This design was run with a modified .lib file in place of the original IHP SG13G2 PDK's. Gate delays, capacitances and power were changed (see the excerpt below), so these are not the results of the original IHP SG13G2. The PDK's .lef, .gds and wire RC files are unchanged.

[config.mk]
export PLATFORM = ihp-sg13g2
export DESIGN_NAME = fetch_stage
export DESIGN_NICKNAME = d
export VERILOG_FILES = /design/src/rtl/fetch_stage.sv
export SDC_FILE = /design/constraint.sdc
export NUM_CORES = 1
export LEC_CHECK = 0
export BUFFER_PORTS_ARGS = -buffer_cell sg13g2_buf_2
export CAP_MARGIN = 10
export CORE_MARGIN = 25
export CORE_UTILIZATION = 31
export CTS_BUF_LIST = sg13g2_buf_2 sg13g2_buf_4 sg13g2_buf_8
export CTS_CLUSTER_SIZE = 4
export DETAILED_ROUTE_END_ITERATION = 10
export LIB_FILES = /design/modified/sg13g2_stdcell_typ_1p20V_25C.lib
export PLACE_DENSITY = 0.59
export SYNTH_ARGS = -nofsm -noshare
export SYNTH_HDL_FRONTEND = slang
export SYNTH_SLANG_ARGS = --single-unit
[constraint.sdc]
create_clock -name clk -period 2.4 [get_ports clk]
set_input_delay 0.36 -clock clk [delete_from_list [all_inputs] [get_ports clk]]
set_output_delay 0.36 -clock clk [all_outputs]
set_load 0.01 [all_outputs]
[src/rtl/fetch_stage.sv]
// Instruction fetch stage: PC register, IF/ID pipeline register and a
// BOOT/RUN/HALT sequencer. Redirects take priority over stalls, which take
// priority over normal advance.
// Optional feature: define FETCH_ALIGN_CHECK_EN to halt with a sticky
// fetch_fault on a misaligned redirect target; otherwise the low two target
// bits are masked off and HALT is never entered.
//
// state | meaning
// ------+-------------------------------------------------------------
// BOOT  | one cycle after reset release; PC held, IF/ID bubbled
// RUN   | normal fetch: redirect > stall > advance
// HALT  | misaligned redirect seen; everything frozen until reset
module fetch_stage #(
    parameter int               WIDTH     = 32,
    parameter logic [WIDTH-1:0] RESET_PC  = 32'h0000_0000,
    parameter logic [WIDTH-1:0] NOP_INSTR = 32'h0000_0013
) (
    input  logic             clk,
    input  logic             rst,
    input  logic             stall,
    input  logic             redirect_valid,
    input  logic [WIDTH-1:0] redirect_target,
    output logic [WIDTH-1:0] imem_addr,
    input  logic [WIDTH-1:0] imem_instr,
    output logic [WIDTH-1:0] if_id_instr,
    output logic [WIDTH-1:0] if_id_pc,
    output logic [WIDTH-1:0] if_id_pc_plus4,
    output logic             if_id_valid,
    output logic             fetch_fault,
    output logic [31:0]      fetch_count
);

    typedef enum logic [1:0] {
        BOOT = 2'd0,
        RUN  = 2'd1,
        HALT = 2'd2
    } state_t;

    state_t           state, state_nxt;
    logic [WIDTH-1:0] pc, pc_nxt;
    logic [WIDTH-1:0] instr_nxt, ipc_nxt, ipc4_nxt;
    logic             valid_nxt, fault_nxt;
    logic [31:0]      count_nxt;
    logic [WIDTH-1:0] pc_plus4;

    assign pc_plus4  = pc + WIDTH'(4);
    // PC register feeds memory directly so no input reaches imem_addr
    assign imem_addr = pc;

    // State register; reset wins over every other condition
    always_ff @(posedge clk) begin
        if (rst) state <= BOOT;
        else     state <= state_nxt;
    end

    // Datapath registers: PC, IF/ID and counters
    always_ff @(posedge clk) begin
        if (rst) begin
            pc             <= RESET_PC;
            if_id_instr    <= NOP_INSTR;
            if_id_pc       <= '0;
            if_id_pc_plus4 <= '0;
            if_id_valid    <= 1'b0;
            fetch_fault    <= 1'b0;
            fetch_count    <= 32'd0;
        end else begin
            pc             <= pc_nxt;
            if_id_instr    <= instr_nxt;
            if_id_pc       <= ipc_nxt;
            if_id_pc_plus4 <= ipc4_nxt;
            if_id_valid    <= valid_nxt;
            fetch_fault    <= fault_nxt;
            fetch_count    <= count_nxt;
        end
    end

    // Next-state and next-datapath decode; default is hold everything
    always_comb begin
        state_nxt = state;
        pc_nxt    = pc;
        instr_nxt = if_id_instr;
        ipc_nxt   = if_id_pc;
        ipc4_nxt  = if_id_pc_plus4;
        valid_nxt = if_id_valid;
        fault_nxt = fetch_fault;
        count_nxt = fetch_count;
        case (state)
            BOOT: begin
                state_nxt = RUN;
                instr_nxt = NOP_INSTR;
                ipc_nxt   = '0;
                ipc4_nxt  = '0;
                valid_nxt = 1'b0;
            end
            RUN: begin
                if (redirect_valid) begin
                    instr_nxt = NOP_INSTR;
                    ipc_nxt   = '0;
                    ipc4_nxt  = '0;
                    valid_nxt = 1'b0;
`ifdef FETCH_ALIGN_CHECK_EN
                    if (redirect_target[1:0] != 2'b00) begin
                        state_nxt = HALT;
                        fault_nxt = 1'b1;
                    end else begin
                        pc_nxt = redirect_target;
                    end
`else
                    pc_nxt = redirect_target & ~WIDTH'(3);
`endif
                end else if (!stall) begin
                    pc_nxt    = pc_plus4;
                    instr_nxt = imem_instr;
                    ipc_nxt   = pc;
                    ipc4_nxt  = pc_plus4;
                    valid_nxt = 1'b1;
                    count_nxt = fetch_count + 32'd1;
                end
            end
            HALT: begin
                state_nxt = HALT;
            end
            default: begin
                state_nxt = BOOT;
            end
        endcase
    end

endmodule

[ihp-sg13g2_excerpts/config.mk]
# From ihp-sg13g2/config.mk (excerpt)
# The design's config.mk overrides what is set with ?=.
export DONT_USE_CELLS += \
sg13g2_lgcp_1 \
sg13g2_sighold \
sg13g2_slgcp_1 \
sg13g2_dfrbp_2
export IO_PLACER_V ?= Metal2
export IO_PLACER_H ?= Metal3
export MIN_ROUTING_LAYER    ?= Metal2
export MAX_ROUTING_LAYER    ?= Metal5
[ihp-sg13g2_excerpts/tech.lef]
# From ihp-sg13g2/lef/sg13g2_tech.lef (excerpt)
LAYER Metal2
  TYPE ROUTING ;
  DIRECTION VERTICAL ;
  PITCH 0.48 ;
  WIDTH 0.20 ;
END Metal2
LAYER Metal3
  TYPE ROUTING ;
  DIRECTION HORIZONTAL ;
  PITCH 0.42 ;
  WIDTH 0.20 ;
END Metal3
LAYER Metal4
  TYPE ROUTING ;
  DIRECTION VERTICAL ;
  PITCH 0.48 ;
  WIDTH 0.20 ;
END Metal4
LAYER Metal5
  TYPE ROUTING ;
  DIRECTION HORIZONTAL ;
  PITCH 0.42 ;
  WIDTH 0.20 ;
END Metal5
# From ihp-sg13g2/lef/sg13g2_stdcell.lef (excerpt)
SITE CoreSite
  CLASS CORE ;
  SIZE 0.48 BY 3.78 ;
END CoreSite
[ihp-sg13g2_excerpts/setRC.tcl]
# From ihp-sg13g2/setRC.tcl (excerpt)
# kohm/um and pF/um, for estimates until the routed wires are extracted.
set_layer_rc -layer Metal2 -resistance 2.53519E-03 -capacitance 1.69121E-04
set_layer_rc -layer Metal3 -resistance 1.54329E-03 -capacitance 1.82832E-04
set_layer_rc -layer Metal4 -resistance 6.31424E-04 -capacitance 1.66454E-04
set_layer_rc -layer Metal5 -resistance 6.84051E-04 -capacitance 8.57431E-05
set_wire_rc -signal -resistance 2.07259E-03 -capacitance 1.73072E-04
set_wire_rc -clock -resistance 2.48603E-03 -capacitance 1.44812E-04
[ihp-sg13g2_excerpts/modified/cells.lib]
/* modified .lib: these are not the original PDK's values */
/* Excerpt of the modified library that the flow read. Cells: for some kinds of gate, the type with
   the most total area after synthesis of run 1. It also covers part of the worst setup path after
   layout of run 1. Delay tables are given for some arcs of that path, cut to the rows and columns
   near its slews and loads. Where several tables fit an arc's edges, the slowest sets its delay;
   tables that set no delay on this path are left out. The other tables are samples, cut to their
   first index points. Other cells, attributes and tables are omitted. */
/* /design/modified/sg13g2_stdcell_typ_1p20V_25C.lib (modified) */
library (sg13g2_stdcell_typ_1p20V_25C) {
  delay_model : table_lookup;
  capacitive_load_unit (1,pf);
  leakage_power_unit : "1pW";
  time_unit : "1ns";
  voltage_unit : "1V";
  input_threshold_pct_fall : 50;
  input_threshold_pct_rise : 50;
  nom_voltage : 1.2;
  output_threshold_pct_fall : 50;
  output_threshold_pct_rise : 50;
  slew_lower_threshold_pct_fall : 20;
  slew_lower_threshold_pct_rise : 20;
  slew_upper_threshold_pct_fall : 80;
  slew_upper_threshold_pct_rise : 80;
  power_lut_template (POWER_7x7ds1) {
    variable_1 : input_transition_time;
    variable_2 : total_output_net_capacitance;
  }
  lu_table_template (TIMING_DELAY_7x7ds1) {
    variable_1 : input_net_transition;
    variable_2 : total_output_net_capacitance;
  }
  power_lut_template (passive_POWER_7x1ds1) {
    variable_1 : input_transition_time;
  }
  cell (sg13g2_a22oi_1) {
    area : 10.8486;
    cell_leakage_power : 138.865;
    pin (Y) {
      direction : "output";
      function : "!((A1*A2)+(B1*B2))";
      max_capacitance : 0.3;
      timing () {
        related_pin : "A1";
        timing_sense : negative_unate;
        timing_type : combinational;
        cell_rise (TIMING_DELAY_7x7ds1) {
          index_1 ("0.0186, 0.0966");
          index_2 ("0.001, 0.0234, 0.039");
          values ( \
            "0.0432602, 0.14844, 0.220593", \
            "0.0656224, 0.175085, 0.247536" \
          );
        }
      }
      internal_power () {
        related_pin : "B2";
        rise_power (POWER_7x7ds1) {
          index_1 ("0.0186, 0.0966");
          index_2 ("0.001, 0.0234");
          values ( \
            "0.00292965, 0.00320629", \
            "0.00262985, 0.00295029" \
          );
        }
      }
    }
    pin (A1) {
      direction : "input";
      capacitance : 0.00307257;
    }
    pin (A2) {
      direction : "input";
      capacitance : 0.00306473;
    }
    pin (B1) {
      direction : "input";
      capacitance : 0.00300749;
    }
    pin (B2) {
      direction : "input";
      capacitance : 0.00298524;
    }
  }
  cell (sg13g2_and2_1) {
    area : 9.072;
    cell_leakage_power : 125.225;
    pin (X) {
      direction : "output";
      function : "(A*B)";
      max_capacitance : 0.3;
      timing () {
        related_pin : "A";
        timing_sense : positive_unate;
        timing_type : combinational;
        cell_rise (TIMING_DELAY_7x7ds1) {
          index_1 ("0.0186, 0.0966, 0.174");
          index_2 ("0.001, 0.0234, 0.039");
          values ( \
            "0.0583418, 0.118872, 0.157331", \
            "0.0866687, 0.148056, 0.186447", \
            "0.105258, 0.167372, 0.205962" \
          );
        }
      }
    }
    pin (A) {
      direction : "input";
      capacitance : 0.00226288;
    }
    pin (B) {
      direction : "input";
      capacitance : 0.00225715;
    }
  }
  cell (sg13g2_buf_1) {
    area : 7.2576;
    cell_leakage_power : 109.214;
    pin (X) {
      direction : "output";
      function : "A";
      max_capacitance : 0.3;
      timing () {
        related_pin : "A";
        timing_sense : positive_unate;
        timing_type : combinational;
        cell_rise (TIMING_DELAY_7x7ds1) {
          index_1 ("0.0186, 0.0966");
          index_2 ("0.001, 0.0234, 0.039");
          values ( \
            "0.0472159, 0.109549, 0.150946", \
            "0.0788256, 0.141767, 0.183231" \
          );
        }
      }
    }
    pin (A) {
      direction : "input";
      capacitance : 0.00230866;
    }
  }
  cell (sg13g2_dfrbpq_1) {
    area : 48.9888;
    cell_leakage_power : 484.99;
    pin (Q) {
      direction : "output";
      function : "IQ";
      max_capacitance : 0.3;
      timing () {
        related_pin : "CLK";
        timing_sense : non_unate;
        timing_type : rising_edge;
        cell_fall (TIMING_DELAY_7x7ds1) {
          index_1 ("0.0186, 0.0966");
          index_2 ("0.001, 0.0234");
          values ( \
            "0.169714, 0.23003", \
            "0.211083, 0.271538" \
          );
        }
      }
    }
    pin (CLK) {
      direction : "input";
      capacitance : 0.00216035;
      internal_power () {
        rise_power (passive_POWER_7x1ds1) {
          index_1 ("0.0186, 0.0966, 0.174");
          values ( \
            "0.00994212, 0.00959445, 0.00961821" \
          );
        }
      }
    }
    pin (D) {
      direction : "input";
      capacitance : 0.0011073;
    }
    pin (RESET_B) {
      direction : "input";
      capacitance : 0.00396759;
    }
    ff (IQ,IQN) {
      clear : "RESET_B'";
      clocked_on : "CLK";
      next_state : "D";
    }
  }
  cell (sg13g2_inv_1) {
    area : 5.4432;
    cell_leakage_power : 69.9336;
    pin (Y) {
      direction : "output";
      function : "!(A)";
      max_capacitance : 0.3;
      timing () {
        related_pin : "A";
        timing_sense : negative_unate;
        timing_type : combinational;
        cell_rise (TIMING_DELAY_7x7ds1) {
          index_1 ("0.0186, 0.0966, 0.174");
          index_2 ("0.001, 0.0234, 0.039");
          values ( \
            "0.0269398, 0.111215, 0.167859", \
            "0.0521818, 0.166866, 0.225768", \
            "0.0647917, 0.210949, 0.27672" \
          );
        }
      }
    }
    pin (A) {
      direction : "input";
      capacitance : 0.0028101;
    }
  }
  cell (sg13g2_mux2_1) {
    area : 18.144;
    cell_leakage_power : 389.216;
    pin (X) {
      direction : "output";
      function : "(!S*A0)+(S*A1)";
      max_capacitance : 0.3;
      timing () {
        related_pin : "A0";
        timing_sense : positive_unate;
        timing_type : combinational;
        cell_rise (TIMING_DELAY_7x7ds1) {
          index_1 ("0.0186, 0.0966, 0.174");
          index_2 ("0.001, 0.0234");
          values ( \
            "0.0917597, 0.173782", \
            "0.133007, 0.215416", \
            "0.161076, 0.244522" \
          );
        }
      }
    }
    pin (A0) {
      direction : "input";
      capacitance : 0.00264152;
    }
    pin (A1) {
      direction : "input";
      capacitance : 0.00274038;
    }
    pin (S) {
      direction : "input";
      capacitance : 0.00479779;
    }
  }
  cell (sg13g2_nand2_1) {
    area : 7.2576;
    cell_leakage_power : 69.0588;
    pin (Y) {
      direction : "output";
      function : "!(A*B)";
      max_capacitance : 0.3;
    }
    pin (A) {
      direction : "input";
      capacitance : 0.00265506;
    }
    pin (B) {
      direction : "input";
      capacitance : 0.00273987;
    }
  }
  cell (sg13g2_nand2b_1) {
    area : 9.072;
    pin (Y) {
      direction : "output";
      function : "!(!A_N*B)";
      max_capacitance : 0.3;
      timing () {
        related_pin : "A_N";
        timing_sense : positive_unate;
        timing_type : combinational;
        cell_fall (TIMING_DELAY_7x7ds1) {
          index_1 ("0.0186, 0.0966");
          index_2 ("0.039, 0.0648");
          values ( \
            "0.213854, 0.315398", \
            "0.245491, 0.347151" \
          );
        }
      }
    }
    pin (A_N) {
      direction : "input";
      capacitance : 0.00206281;
    }
    pin (B) {
      direction : "input";
      capacitance : 0.00278334;
    }
  }
  cell (sg13g2_nand4_1) {
    area : 10.8864;
    pin (Y) {
      direction : "output";
      function : "!(A*B*C*D)";
      max_capacitance : 0.3;
      timing () {
        related_pin : "B";
        timing_sense : negative_unate;
        timing_type : combinational;
        cell_fall (TIMING_DELAY_7x7ds1) {
          index_1 ("0.3294, 0.6408");
          index_2 ("0.0234, 0.039");
          values ( \
            "0.352155, 0.476002", \
            "0.440151, 0.578579" \
          );
        }
      }
    }
    pin (A) {
      direction : "input";
      capacitance : 0.00264135;
    }
    pin (B) {
      direction : "input";
      capacitance : 0.00276951;
    }
    pin (C) {
      direction : "input";
      capacitance : 0.00278674;
    }
    pin (D) {
      direction : "input";
      capacitance : 0.00275939;
    }
  }
  cell (sg13g2_nor2_1) {
    area : 7.2576;
    cell_leakage_power : 117.751;
    pin (Y) {
      direction : "output";
      function : "!(A+B)";
      max_capacitance : 0.3;
      timing () {
        related_pin : "B";
        timing_sense : negative_unate;
        timing_type : combinational;
        cell_rise (TIMING_DELAY_7x7ds1) {
          index_1 ("0.0186, 0.0966, 0.174, 0.3294");
          index_2 ("0.001, 0.0234");
          values ( \
            "0.0368614, 0.174599", \
            "0.060651, 0.211316", \
            "0.0735012, 0.245907", \
            "0.0910381, 0.306661" \
          );
        }
      }
      internal_power () {
        related_pin : "B";
        rise_power (POWER_7x7ds1) {
          index_1 ("0.0186, 0.0966");
          index_2 ("0.001, 0.0234");
          values ( \
            "0.0021685, 0.0025741", \
            "0.00208752, 0.0023282" \
          );
        }
      }
    }
    pin (A) {
      direction : "input";
      capacitance : 0.00297987;
    }
    pin (B) {
      direction : "input";
      capacitance : 0.00286068;
    }
  }
  cell (sg13g2_nor4_1) {
    area : 10.8864;
    pin (Y) {
      direction : "output";
      function : "!(A+B+C+D)";
      max_capacitance : 0.3;
      timing () {
        related_pin : "A";
        timing_sense : negative_unate;
        timing_type : combinational;
        cell_rise (TIMING_DELAY_7x7ds1) {
          index_1 ("0.174, 0.3294, 0.6408");
          index_2 ("0.0234, 0.039");
          values ( \
            "0.445101, 0.636665", \
            "0.480644, 0.672819", \
            "0.540013, 0.738893" \
          );
        }
      }
    }
    pin (A) {
      direction : "input";
      capacitance : 0.00292701;
    }
    pin (B) {
      direction : "input";
      capacitance : 0.00294294;
    }
    pin (C) {
      direction : "input";
      capacitance : 0.00291288;
    }
    pin (D) {
      direction : "input";
      capacitance : 0.00277594;
    }
  }
  cell (sg13g2_o21ai_1) {
    area : 9.072;
    cell_leakage_power : 119.042;
    pin (Y) {
      direction : "output";
      function : "!((A1+A2)*B1)";
      max_capacitance : 0.3;
      timing () {
        related_pin : "A1";
        timing_sense : negative_unate;
        timing_type : combinational;
        cell_rise (TIMING_DELAY_7x7ds1) {
          index_1 ("0.0186, 0.0966");
          index_2 ("0.001, 0.0234");
          values ( \
            "0.0561469, 0.187847", \
            "0.0800926, 0.215067" \
          );
        }
      }
    }
    pin (A1) {
      direction : "input";
      capacitance : 0.00225894;
    }
    pin (A2) {
      direction : "input";
      capacitance : 0.0022382;
    }
    pin (B1) {
      direction : "input";
      capacitance : 0.00215045;
    }
  }
  cell (sg13g2_or3_1) {
    area : 12.7008;
    cell_leakage_power : 207.269;
    pin (X) {
      direction : "output";
      function : "(A+B+C)";
      max_capacitance : 0.3;
      timing () {
        related_pin : "A";
        timing_sense : positive_unate;
        timing_type : combinational;
        cell_rise (TIMING_DELAY_7x7ds1) {
          index_1 ("0.0186, 0.0966");
          index_2 ("0.001, 0.0234");
          values ( \
            "0.0761766, 0.155992", \
            "0.124422, 0.204703" \
          );
        }
      }
    }
    pin (A) {
      direction : "input";
      capacitance : 0.00254235;
    }
    pin (B) {
      direction : "input";
      capacitance : 0.00247708;
    }
    pin (C) {
      direction : "input";
      capacitance : 0.00235502;
    }
  }
  cell (sg13g2_tiehi) {
    area : 7.2576;
    cell_leakage_power : 94.0671;
    pin (L_HI) {
      direction : "output";
      function : "1";
    }
  }
  cell (sg13g2_xnor2_1) {
    area : 14.5152;
    pin (Y) {
      direction : "output";
      function : "!(A^B)";
      max_capacitance : 0.3;
      timing () {
        related_pin : "B";
        timing_sense : positive_unate;
        timing_type : combinational;
        when : "A";
        cell_fall (TIMING_DELAY_7x7ds1) {
          index_1 ("0.3294, 0.6408, 1.263");
          index_2 ("0.001, 0.0234");
          values ( \
            "0.219468, 0.35786", \
            "0.276786, 0.420871", \
            "0.347792, 0.503638" \
          );
        }
      }
    }
    pin (A) {
      direction : "input";
      capacitance : 0.00511583;
    }
    pin (B) {
      direction : "input";
      capacitance : 0.00463036;
    }
  }
  cell (sg13g2_xor2_1) {
    area : 14.5152;
    cell_leakage_power : 301.252;
    pin (X) {
      direction : "output";
      function : "(A^B)";
      max_capacitance : 0.3;
    }
    pin (A) {
      direction : "input";
      capacitance : 0.0052282;
    }
    pin (B) {
      direction : "input";
      capacitance : 0.00467341;
    }
  }
}
Results with the modified .lib:
Yosys cells after proc, flatten, opt, wreduce, memory -nomap -nowiden:

Index checks and enable logic that the tools add are counted.

* equality and inequality tests: 4
* $add $sub $neg: 2
* reductions and logical operators: 5
* mux-type cells: 14
* bitwise operators: 2

Operators by type and width (count)
* two-way mux 32 bit: 7
* one-hot mux 32 bit (2 select lines): 3
* adder 32 x 1 -> 32 bit (second input constant): 1
* adder 32 x 3 -> 32 bit (second input constant): 1
* one-hot mux 2 bit (3 select lines): 1
* AND reduction 2 bit: 2
* != test 3 bit (second input constant): 1
* AND reduction 3 bit: 1
* == test 2 x 1 -> 1 bit (second input constant): 1
* == test 2 bit (second input constant): 1
* zero test 2 bit: 1
* two-way mux 1 bit: 2
* != test 2 x 1 -> 1 bit (second input constant): 1
* inverter 1 bit: 2
* one-hot mux 1 bit (2 select lines): 1
* nonzero test 2 bit: 1

* output and inout port bits: 162
* logic and storage cells: 34
* bits in registers: 163
* input port bits: 68

Logic depth before layout (Yosys ltp):

Gate-level depths: netlist of run 1.

* depth after elaboration: 4
* gate-level depth with buffers: 8
* depth with buffers taken out: 5

Worst setup path after synthesis of run 1:

No wires, ideal clock.

* kind: in2reg
* start point: in redirect_valid
* end point: reg fetch_count[31]
* setup slack: 0.984 ns
* path buffers: 3
* arrival: 1.282 ns
* cell stages on the path: 8
* cell sequence: or2_1 buf_1 nor4_1 buf_1 nand4_1 buf_1 or3_1 a21oi_1

* longest elaborated chain between the ends: 2

Ends and longest elaborated chain
* start, declared: line 21 `input logic redirect_valid,`
* inverter 1 bit (no source line)
* AND reduction 3 bit (no source line)
* end signal, assigned: line 73 `fetch_count <= count_nxt;`
* end, declared: line 30 `output logic [31:0] fetch_count`

Every way passes these cells.
A chain may end at the register's enable or synchronous reset.

Worst setup path in the final report of run 1:

* start point: reg state[1]
* end point: reg fetch_count[22]

* longest elaborated chain between the ends: 2

Ends and longest elaborated chain
* start, declared: line 39 `state_t state, state_nxt;`
* start signal, assigned: line 53 `else state <= state_nxt;`
* == test 2 x 1 -> 1 bit: line 87 `case (state)`
* AND reduction 3 bit (no source line)

Every way passes these cells.

The excerpt's cells in the synthesized netlist of run 1:

Instances and area
* dfrbpq_1: count 157, total area 7691.2 um^2
* nor2_1: count 101, total area 733.0 um^2
* a22oi_1: count 61, total area 661.8 um^2
* nand2_1: count 82, total area 595.1 um^2
* o21ai_1: count 59, total area 535.2 um^2
* buf_1: count 71, total area 515.3 um^2
* xor2_1: count 31, total area 450.0 um^2
* xnor2_1: count 22, total area 319.3 um^2
* nand4_1: count 20, total area 217.7 um^2
* or3_1: count 10, total area 127.0 um^2
* nand2b_1: count 13, total area 117.9 um^2
* and2_1: count 11, total area 99.8 um^2
* mux2_1: count 4, total area 72.6 um^2
* inv_1: count 12, total area 65.3 um^2
* nor4_1: count 5, total area 54.4 um^2
* tiehi: count 1, total area 7.3 um^2
* other types (16): count 161, total area 1651.1 um^2
* all cells: count 821, total area 13914.1 um^2

Worst setup path after layout of run 1, arc by arc:

Extracted parasitics: loads include the wires, and delays are computed at the effective capacitance, not at the whole load.

* kind: reg2reg
* launch clock arrival: 0.2841 ns

Arc by arc
* dfrbpq_1: arc CLK -> Q, edge in and out rise -> fall, wire delay to the input 0.0000 ns, input transition 0.0251 ns, load 0.0210 pF, cell delay 0.2269 ns, arrival at the output 0.5109 ns
* nand2b_1: arc A_N -> Y, edge in and out fall -> fall, wire delay to the input 0.0001 ns, input transition 0.0791 ns, load 0.0410 pF, cell delay 0.2458 ns, arrival at the output 0.7568 ns
* nor4_1: arc A -> Y, edge in and out fall -> rise, wire delay to the input 0.0006 ns, input transition 0.2306 ns, load 0.0252 pF, cell delay 0.4800 ns, arrival at the output 1.2374 ns
* nand4_1: arc B -> Y, edge in and out rise -> fall, wire delay to the input 0.0006 ns, input transition 0.4824 ns, load 0.0329 pF, cell delay 0.4748 ns, arrival at the output 1.7129 ns
* xnor2_1: arc B -> Y, edge in and out fall -> fall, wire delay to the input 0.0005 ns, input transition 0.4050 ns, load 0.0050 pF, cell delay 0.2583 ns, arrival at the output 1.9717 ns
* nor2_1: arc B -> Y, edge in and out fall -> rise, wire delay to the input 0.0000 ns, input transition 0.1156 ns, load 0.0026 pF, cell delay 0.0751 ns, arrival at the output 2.0468 ns

* arrival: 2.0468 ns
* data required time: 2.5492 ns
* setup slack: 0.5024 ns

Results with the modified .lib:
==> metrics.yaml, run 1 <==
timing:
  hold_viol: 0
  drv_fanout: 1
  rsz0062_at_grt: "no"
  worst_pin_slew_ns: 0.4824
  tns_ns: 0
  max_freq_ghz: 0.5270
  final.min_clock_period_ns: 1.898
  finClkSkew_ns: 0.01096
  setup_violations: 0
  maxSlewViolCount: 0
  slew_headroom_pct: 80.76
  period_share_pct: 79.07
worst_setup_path:
  crit_arrival_ns: 2.05
  end_kind: "register"
  path_class: "reg2reg"
  cp.required_ns: 2.55
  worstSetupStartpointType: "register"
  r2r_end: "fetch_count[22]"
  r2r_cells: 5
  critPathMaxFanout: 8
  critPathSlowestCell: "nor4_1"
  r2r_start: "state[1]"
  cpPeakStageDelay_ns: 0.48
  crit_path_cell_trace: "nand2b_1 -> nor4_1 -> nand4_1 -> xnor2_1 -> nor2_1"
  timing.reg2reg.setup_slack_ns: 0.50
cells_and_area:
  insertedDiodeCount: 0
  final_nets: 1323
  drive_gt1_share_pct: 22.21
  syn_to_final_growth_pct: 31.15
power_and_ir_drop:
  swShare_pct: 17.97
  p_comb_share_pct: 4.9
  p_seq_share_pct: 59.3
  power_density_nw_per_um2: 302.8
  switchingPower_mw: 0.9929
  p_clk_share_pct: 35.8
  p_leak_nw: 2599
  p_int_mw: 4.530
  finalPower_mw: 5.526
  ir_drop_uv: 6324
route:
  via_count: 6890
  drtIter0Drc: 368
  drc_errors: 0
  ant_nets: 0
  drtPass1Iterations: 4
  viasPerCell: 5.486
  drt-wirelength-per-cell_um: 29.23
  wirelength_um: 36720
grt:
  grtUsageTotal_pct: 6.972
  globalRoute.totalOverflow: 0
  grt_pass1_vias: 7230
  grt_max_degree: 17
  grt_pass1_wl_um: 53760
  antenna_found_initial: 0
worst_hold_path:
  min_from: "imem_instr[3]"
  hold_depth: 3
  min_to: "if_id_instr[3]"
  min_path_type: "in2reg"
cts:
  numCtsBuffers: 49
  cts_tree: "done"
  clock_latency_ns: 0.29
  clock_tree.root_cell: "buf_8"
  cts_hold_buf: 0
  clock_path_buffers: 3
  clkTransAtPathRegs_ns: 0.03
  cts.sinks: 157
  cts_setup_buffers: 0
  htreeDepth: 5
  post_cts_resized: 0
floorplanning:
  nWellTaps: 0
  die_area_um2: 68580
  die_h_um: 261.9
  start_util_pct: 31.69
  ios: 230
  core_um2: 43910
  row_count: 55
  die_w_um: 261.9
status:
  failed_checks: "max-fanout violations"
  status: "finished with violations"
synthesis:
  synthTopCellsByArea: "dfrbpq_1 55%, nor2_1 5.3%, a22oi_1 4.8%"
  syn_avg_cell_area_um2: 16.95
  netlist.area_leader.share_pct: 55.28
  ys_warn_count: 1
  syn_area_um2: 13920
  synth.most_common_cell: "dfrbpq_1"
  ys_seq_elements: 157
  yosys-top-cells-count: "157 x dfrbpq_1, 101 x nor2_1, 82 x nand2_1, 71 x buf_1, 61 x a22oi_1"
  synth_cell_types: 32
  ys.flop_type: "dfrbpq_1"
  yosys.area.top_type: "dfrbpq_1"
  synth_cells: 821
  yosysSeqAreaShare_pct: 55.28
flow_run:
  drv_cap: 0
placed_design:
  io_buffers: 220
  dpl.hpwl_um: 29290
  gp_congestion: 0.5769
critical path, delay by kind of cell (launching register included):
kind	cells	cell delay, ns
flops	1	0.23
simple gates	4	1.28
xor+xnor	1	0.26
kinds of logic (layout without fill, tap and decap cells):
logic type	after synthesis	count (layout)	share of synthesized area [%]
AO/OA/AOI/OAI	190	190	13.68
other	2	164	0.1043
XOR/XNOR	53	53	5.529
multiplexers	4	4	0.5216
flip-flops	157	157	55.28
AND/OR/NAND/NOR	322	322	19.96
buffers and inverters	93	366	4.929
per-layer routing:
layer	vias up	part of all wire [%]	wire length (um)	track usage, %
Metal5	-	0	0	0
Metal3	100	50	18430	12.42
Metal2	3123	47	17380	15.60
Metal4	0	2.5	904	0.1569
Metal1	3667	-	-	-
flip-flops by register name (all words and copies together), names as in the netlist:
name            cells
fetch_count        32
if_id_instr        32
if_id_pc           30
if_id_pc_plus4     30
if_id_valid         1
imem_addr          30
state               2
per-stage QoR:
| step | util, % | instances | hold slack, ns | setup slack [ns] | cell area (um2) |
|---|---|---|---|---|---|
| after floorplan | - | 983 | 0.2948 | 0.9839 | 15090 |
| after global placement | 38.87 | 1204 | 0.2797 | 0.3928 | 17070 |
| after detailed placement | 38.87 | 1204 | 0.2807 | 0.3405 | 17070 |
| after CTS | 41.57 | 1256 | 0.2171 | 0.4713 | 18250 |
| after global routing | 41.57 | 1256 | 0.2126 | 0.2880 | 18250 |
| final | 41.57 | 1256 | 0.2439 | 0.5024 | 18250 |
area by class of cell:
class / instances / area, um2
tie: 164 / 1190
inverter: 12 / 65.32
multi-input combinational: 569 / 5525
fill: 2758 / 25660
sequential: 157 / 7691
clock buffer: 52 / 1183
timing repair buffer: 302 / 2596
power by group through the flow:
stage          Combinational [mW]  Clock, mW  Sequential [mW]
2_1_floorplan               0.147          0             3.29
3_3_place_gp                0.267          0             3.30
3_5_place_dp                0.268          0             3.30
4_1_cts                     0.270       2.03             3.28
5_1_grt                     0.307       2.16             3.28
6_report                    0.270       1.98             3.28
worst max-delay path by stage:
| stage | startpoint | end | slack [ns] | cells past startpoint |
|---|---|---|---|---|
| after CTS | state[1] | fetch_count[22] | 0.47 | 5 |
| after detailed placement | redirect_valid | fetch_count[22] | 0.34 | 6 |
| final | state[1] | fetch_count[22] | 0.50 | 5 |
| after global placement | redirect_valid | fetch_count[24] | 0.39 | 6 |
| after floorplan | redirect_valid | fetch_count[31] | 0.98 | 8 |
| after global routing | state[1] | fetch_count[22] | 0.29 | 5 |
cells in the final DEF, fill, tap and decap left out, types with 13 or more instances in the layout:
master / synthesis / routed
nor2_1: 101 / 101
a22oi_1: 61 / 61
buf_8: 1 / 49
buf_2: 9 / 226
nand4_1: 20 / 20
o21ai_1: 59 / 59
buf_1: 71 / 79
nand2b_1: 13 / 13
nand2_1: 82 / 82
xor2_1: 31 / 31
nand3_1: 42 / 42
dfrbpq_1: 157 / 157
a21oi_1: 54 / 54
tiehi: 1 / 157
xnor2_1: 22 / 22
Note: power is estimated with default switching activity, not from simulation.
==> run 2, diff against run 1 <==
--- a/config.mk
+++ b/config.mk
@@ -13,7 +13,7 @@
 export CTS_CLUSTER_SIZE = 4
 export DETAILED_ROUTE_END_ITERATION = 10
 export LIB_FILES = /design/modified/sg13g2_stdcell_typ_1p20V_25C.lib
-export PLACE_DENSITY = 0.59
+export PLACE_DENSITY = 0.61
 export SYNTH_ARGS = -nofsm -noshare
 export SYNTH_HDL_FRONTEND = slang
 export SYNTH_SLANG_ARGS = --single-unit
==> constraint.sdc (replaced) <==
create_clock -name clk -period 1.5 [get_ports clk]
set_input_delay 0.225 -clock clk [delete_from_list [all_inputs] [get_ports clk]]
set_output_delay 0.225 -clock clk [all_outputs]
set_load 0.01 [all_outputs]
Results with the modified .lib:
==> run 2 against run 1 <==
Net effect: the flow still finishes with violations (max-fanout violations); first-iteration DRC count rose by 9.2%; core utilization increased by 1.1 points; sequential share of layout area fell by 1.1 points; die area unchanged; wire length increased by 1.1%; non-clock buffer count grew 57; via count up 2.6%; highest routed layer is now Metal5.
==> metrics.yaml, run 2 (synthesis results as in run 1) <==
status:
  status: "finished with violations"
  failed_checks: "max-fanout violations"
grt:
  antenna_found_initial: 0
  grtUsageTotal_pct: 7.035
  globalRoute.totalOverflow: 0
  use_metal2_pct: 15.98
  gr-usage-metal3_pct: 12.45
  grt.metal4_usage_pct: 0.01883
  grt_pass1_wl_um: 54480
  grt-busiest-layer: "Metal2"
  grt_max_degree: 17
  grt_pass1_vias: 7449
timing:
  period_share_pct: 92.37
  hold_viol: 0
  drv_fanout: 1
  worst_pin_slew_ns: 0.3853
  maxSlewViolCount: 0
  final.setup.worst_slack_ns: 0.1144
  final.min_clock_period_ns: 1.386
  finClkSkew_ns: 0.005871
  max_freq_ghz: 0.7217
  setup_violations: 0
  slew_headroom_pct: 84.63
  tns_ns: 0
route:
  viasPerCell: 5.383
  via_count: 7068
  drtIter0Drc: 402
  drtPass1Iterations: 4
  ant_nets: 0
  drc_errors: 0
  wirelength_um: 37130
  drt-wirelength-per-cell_um: 28.28
cells_and_area:
  multi_input_area_um2: 5536
  final_common_cell: "buf_2"
  top_regs: "fetch_count x32, if_id_instr x32"
  insertedDiodeCount: 0
  syn_to_final_growth_pct: 34.65
  final_nets: 1380
  final_cell_mix: "240 x buf_2, 157 x dfrbpq_1, 157 x tiehi"
  nFillCells: 2780
  drive_gt1_share_pct: 22.85
  regArea_um2: 7691
floorplanning:
  row_count: 55
  start_util_pct: 31.69
  die_area_um2: 68580
  nWellTaps: 0
  die_w_um: 261.9
  core_um2: 43910
  ios: 230
  die_h_um: 261.9
placed_design:
  place_ws_ns: 0.02408
  io_buffers: 220
  dpl.hpwl_um: 30170
  gp_congestion: 0.5863
power_and_ir_drop:
  swShare_pct: 17.82
  p_seq_share_pct: 59.0
  power_density_nw_per_um2: 471.9
  p_clk_share_pct: 35.5
  p_int_mw: 7.265
  ir_drop_uv: 8750
  p_leak_nw: 2535
  p_comb_share_pct: 5.5
  switchingPower_mw: 1.576
cts:
  clkTransAtPathRegs_ns: 0.02
  clock_tree.root_cell: "buf_8"
  clock_latency_ns: 0.29
  cts_tree: "done"
  cts_hold_buf: 0
  cts.sinks: 157
  clock_path_buffers: 3
  numCtsBuffers: 49
  htreeDepth: 5
worst_setup_path:
  end_kind: "register"
  cp.required_ns: 1.67
  crit_path_cell_trace: "nand4_1 -> buf_1 -> nor3_1 -> and4_1 -> mux2_1 -> a21o_1"
  critPathSlowestCell: "nand4_1"
  cpPeakStageDelay_ns: 0.24
  path_class: "reg2reg"
  worstSetupStartpointType: "register"
  crit_arrival_ns: 1.55
  critPathMaxFanout: 3
flow_run:
  drv_cap: 0
worst_hold_path:
  min_path_type: "in2reg"
[run 2: cell count changes in the layout (fill, tap and decap cells not counted), sizes merged]
cell and change:
buf +57
[run 2: routing by layer]
layer	up-vias	wire length, um
Metal5	-	35
Metal2	3185	18340
Metal1	3791	-
Metal4	4	484
Metal3	88	18270
[run 2: area by class of cell]
cell class / count / area share [%]
sequential: 157 / 41.04
multi-input combinational: 569 / 29.54
timing repair buffer: 359 / 16.40
tie: 164 / 6.352
clock buffer: 52 / 6.313
inverter: 12 / 0.3486
[run 2: path summary, 6_finish.rpt]
| kind | start | end | slack [ns] | depth (start not counted) |
|---|---|---|---|---|
| max reg2reg | imem_addr[15] | imem_addr[26] | 0.11 | 6 |
| max | imem_addr[15] | imem_addr[26] | 0.11 | 6 |
| min reg2reg | if_id_pc_plus4[14] | if_id_pc_plus4[14] | 0.29 | 2 |
| min | imem_instr[5] | if_id_instr[5] | 0.11 | 3 |
[run 2: critical path: cells and delay by family, from the launching register on]
family,cells,cell delay (ns)
flip-flops,1,0.21
buffers and inverters,1,0.13
multiplexers,1,0.20
AO/OA/AOI/OAI,1,0.09
AND/OR/NAND/NOR,3,0.64
[run 2: power by group through the flow]
| stage | clock, mW | combinational, mW | sequential [mW] |
|---|---|---|---|
| after floorplan | 0 | 0.235 | 5.27 |
| after global placement | 0 | 0.474 | 5.25 |
| after detailed placement | 0 | 0.479 | 5.25 |
| after CTS | 3.21 | 0.481 | 5.22 |
| after global routing | 3.41 | 0.547 | 5.22 |
| final | 3.14 | 0.485 | 5.22 |
[run 2: what timing repair did]
item,CTS,global route
endpoints found under the setup margin,0,30
setup buffers,0,2
gates resized for setup,0,5
[run 2: through the flow]
stage	utilization (%)	cell area [um2]	hold slack [ns]	std cells	power, mW
2_1_floorplan	-	15090	0.2948	983	5.503
3_3_place_gp	39.91	17530	0.2792	1259	5.727
3_5_place_dp	39.91	17530	0.2825	1259	5.734
4_1_cts	42.61	18710	0.08811	1311	8.909
5_1_grt	42.68	18740	0.08077	1313	9.173
6_report	42.68	18740	0.1056	1313	8.843
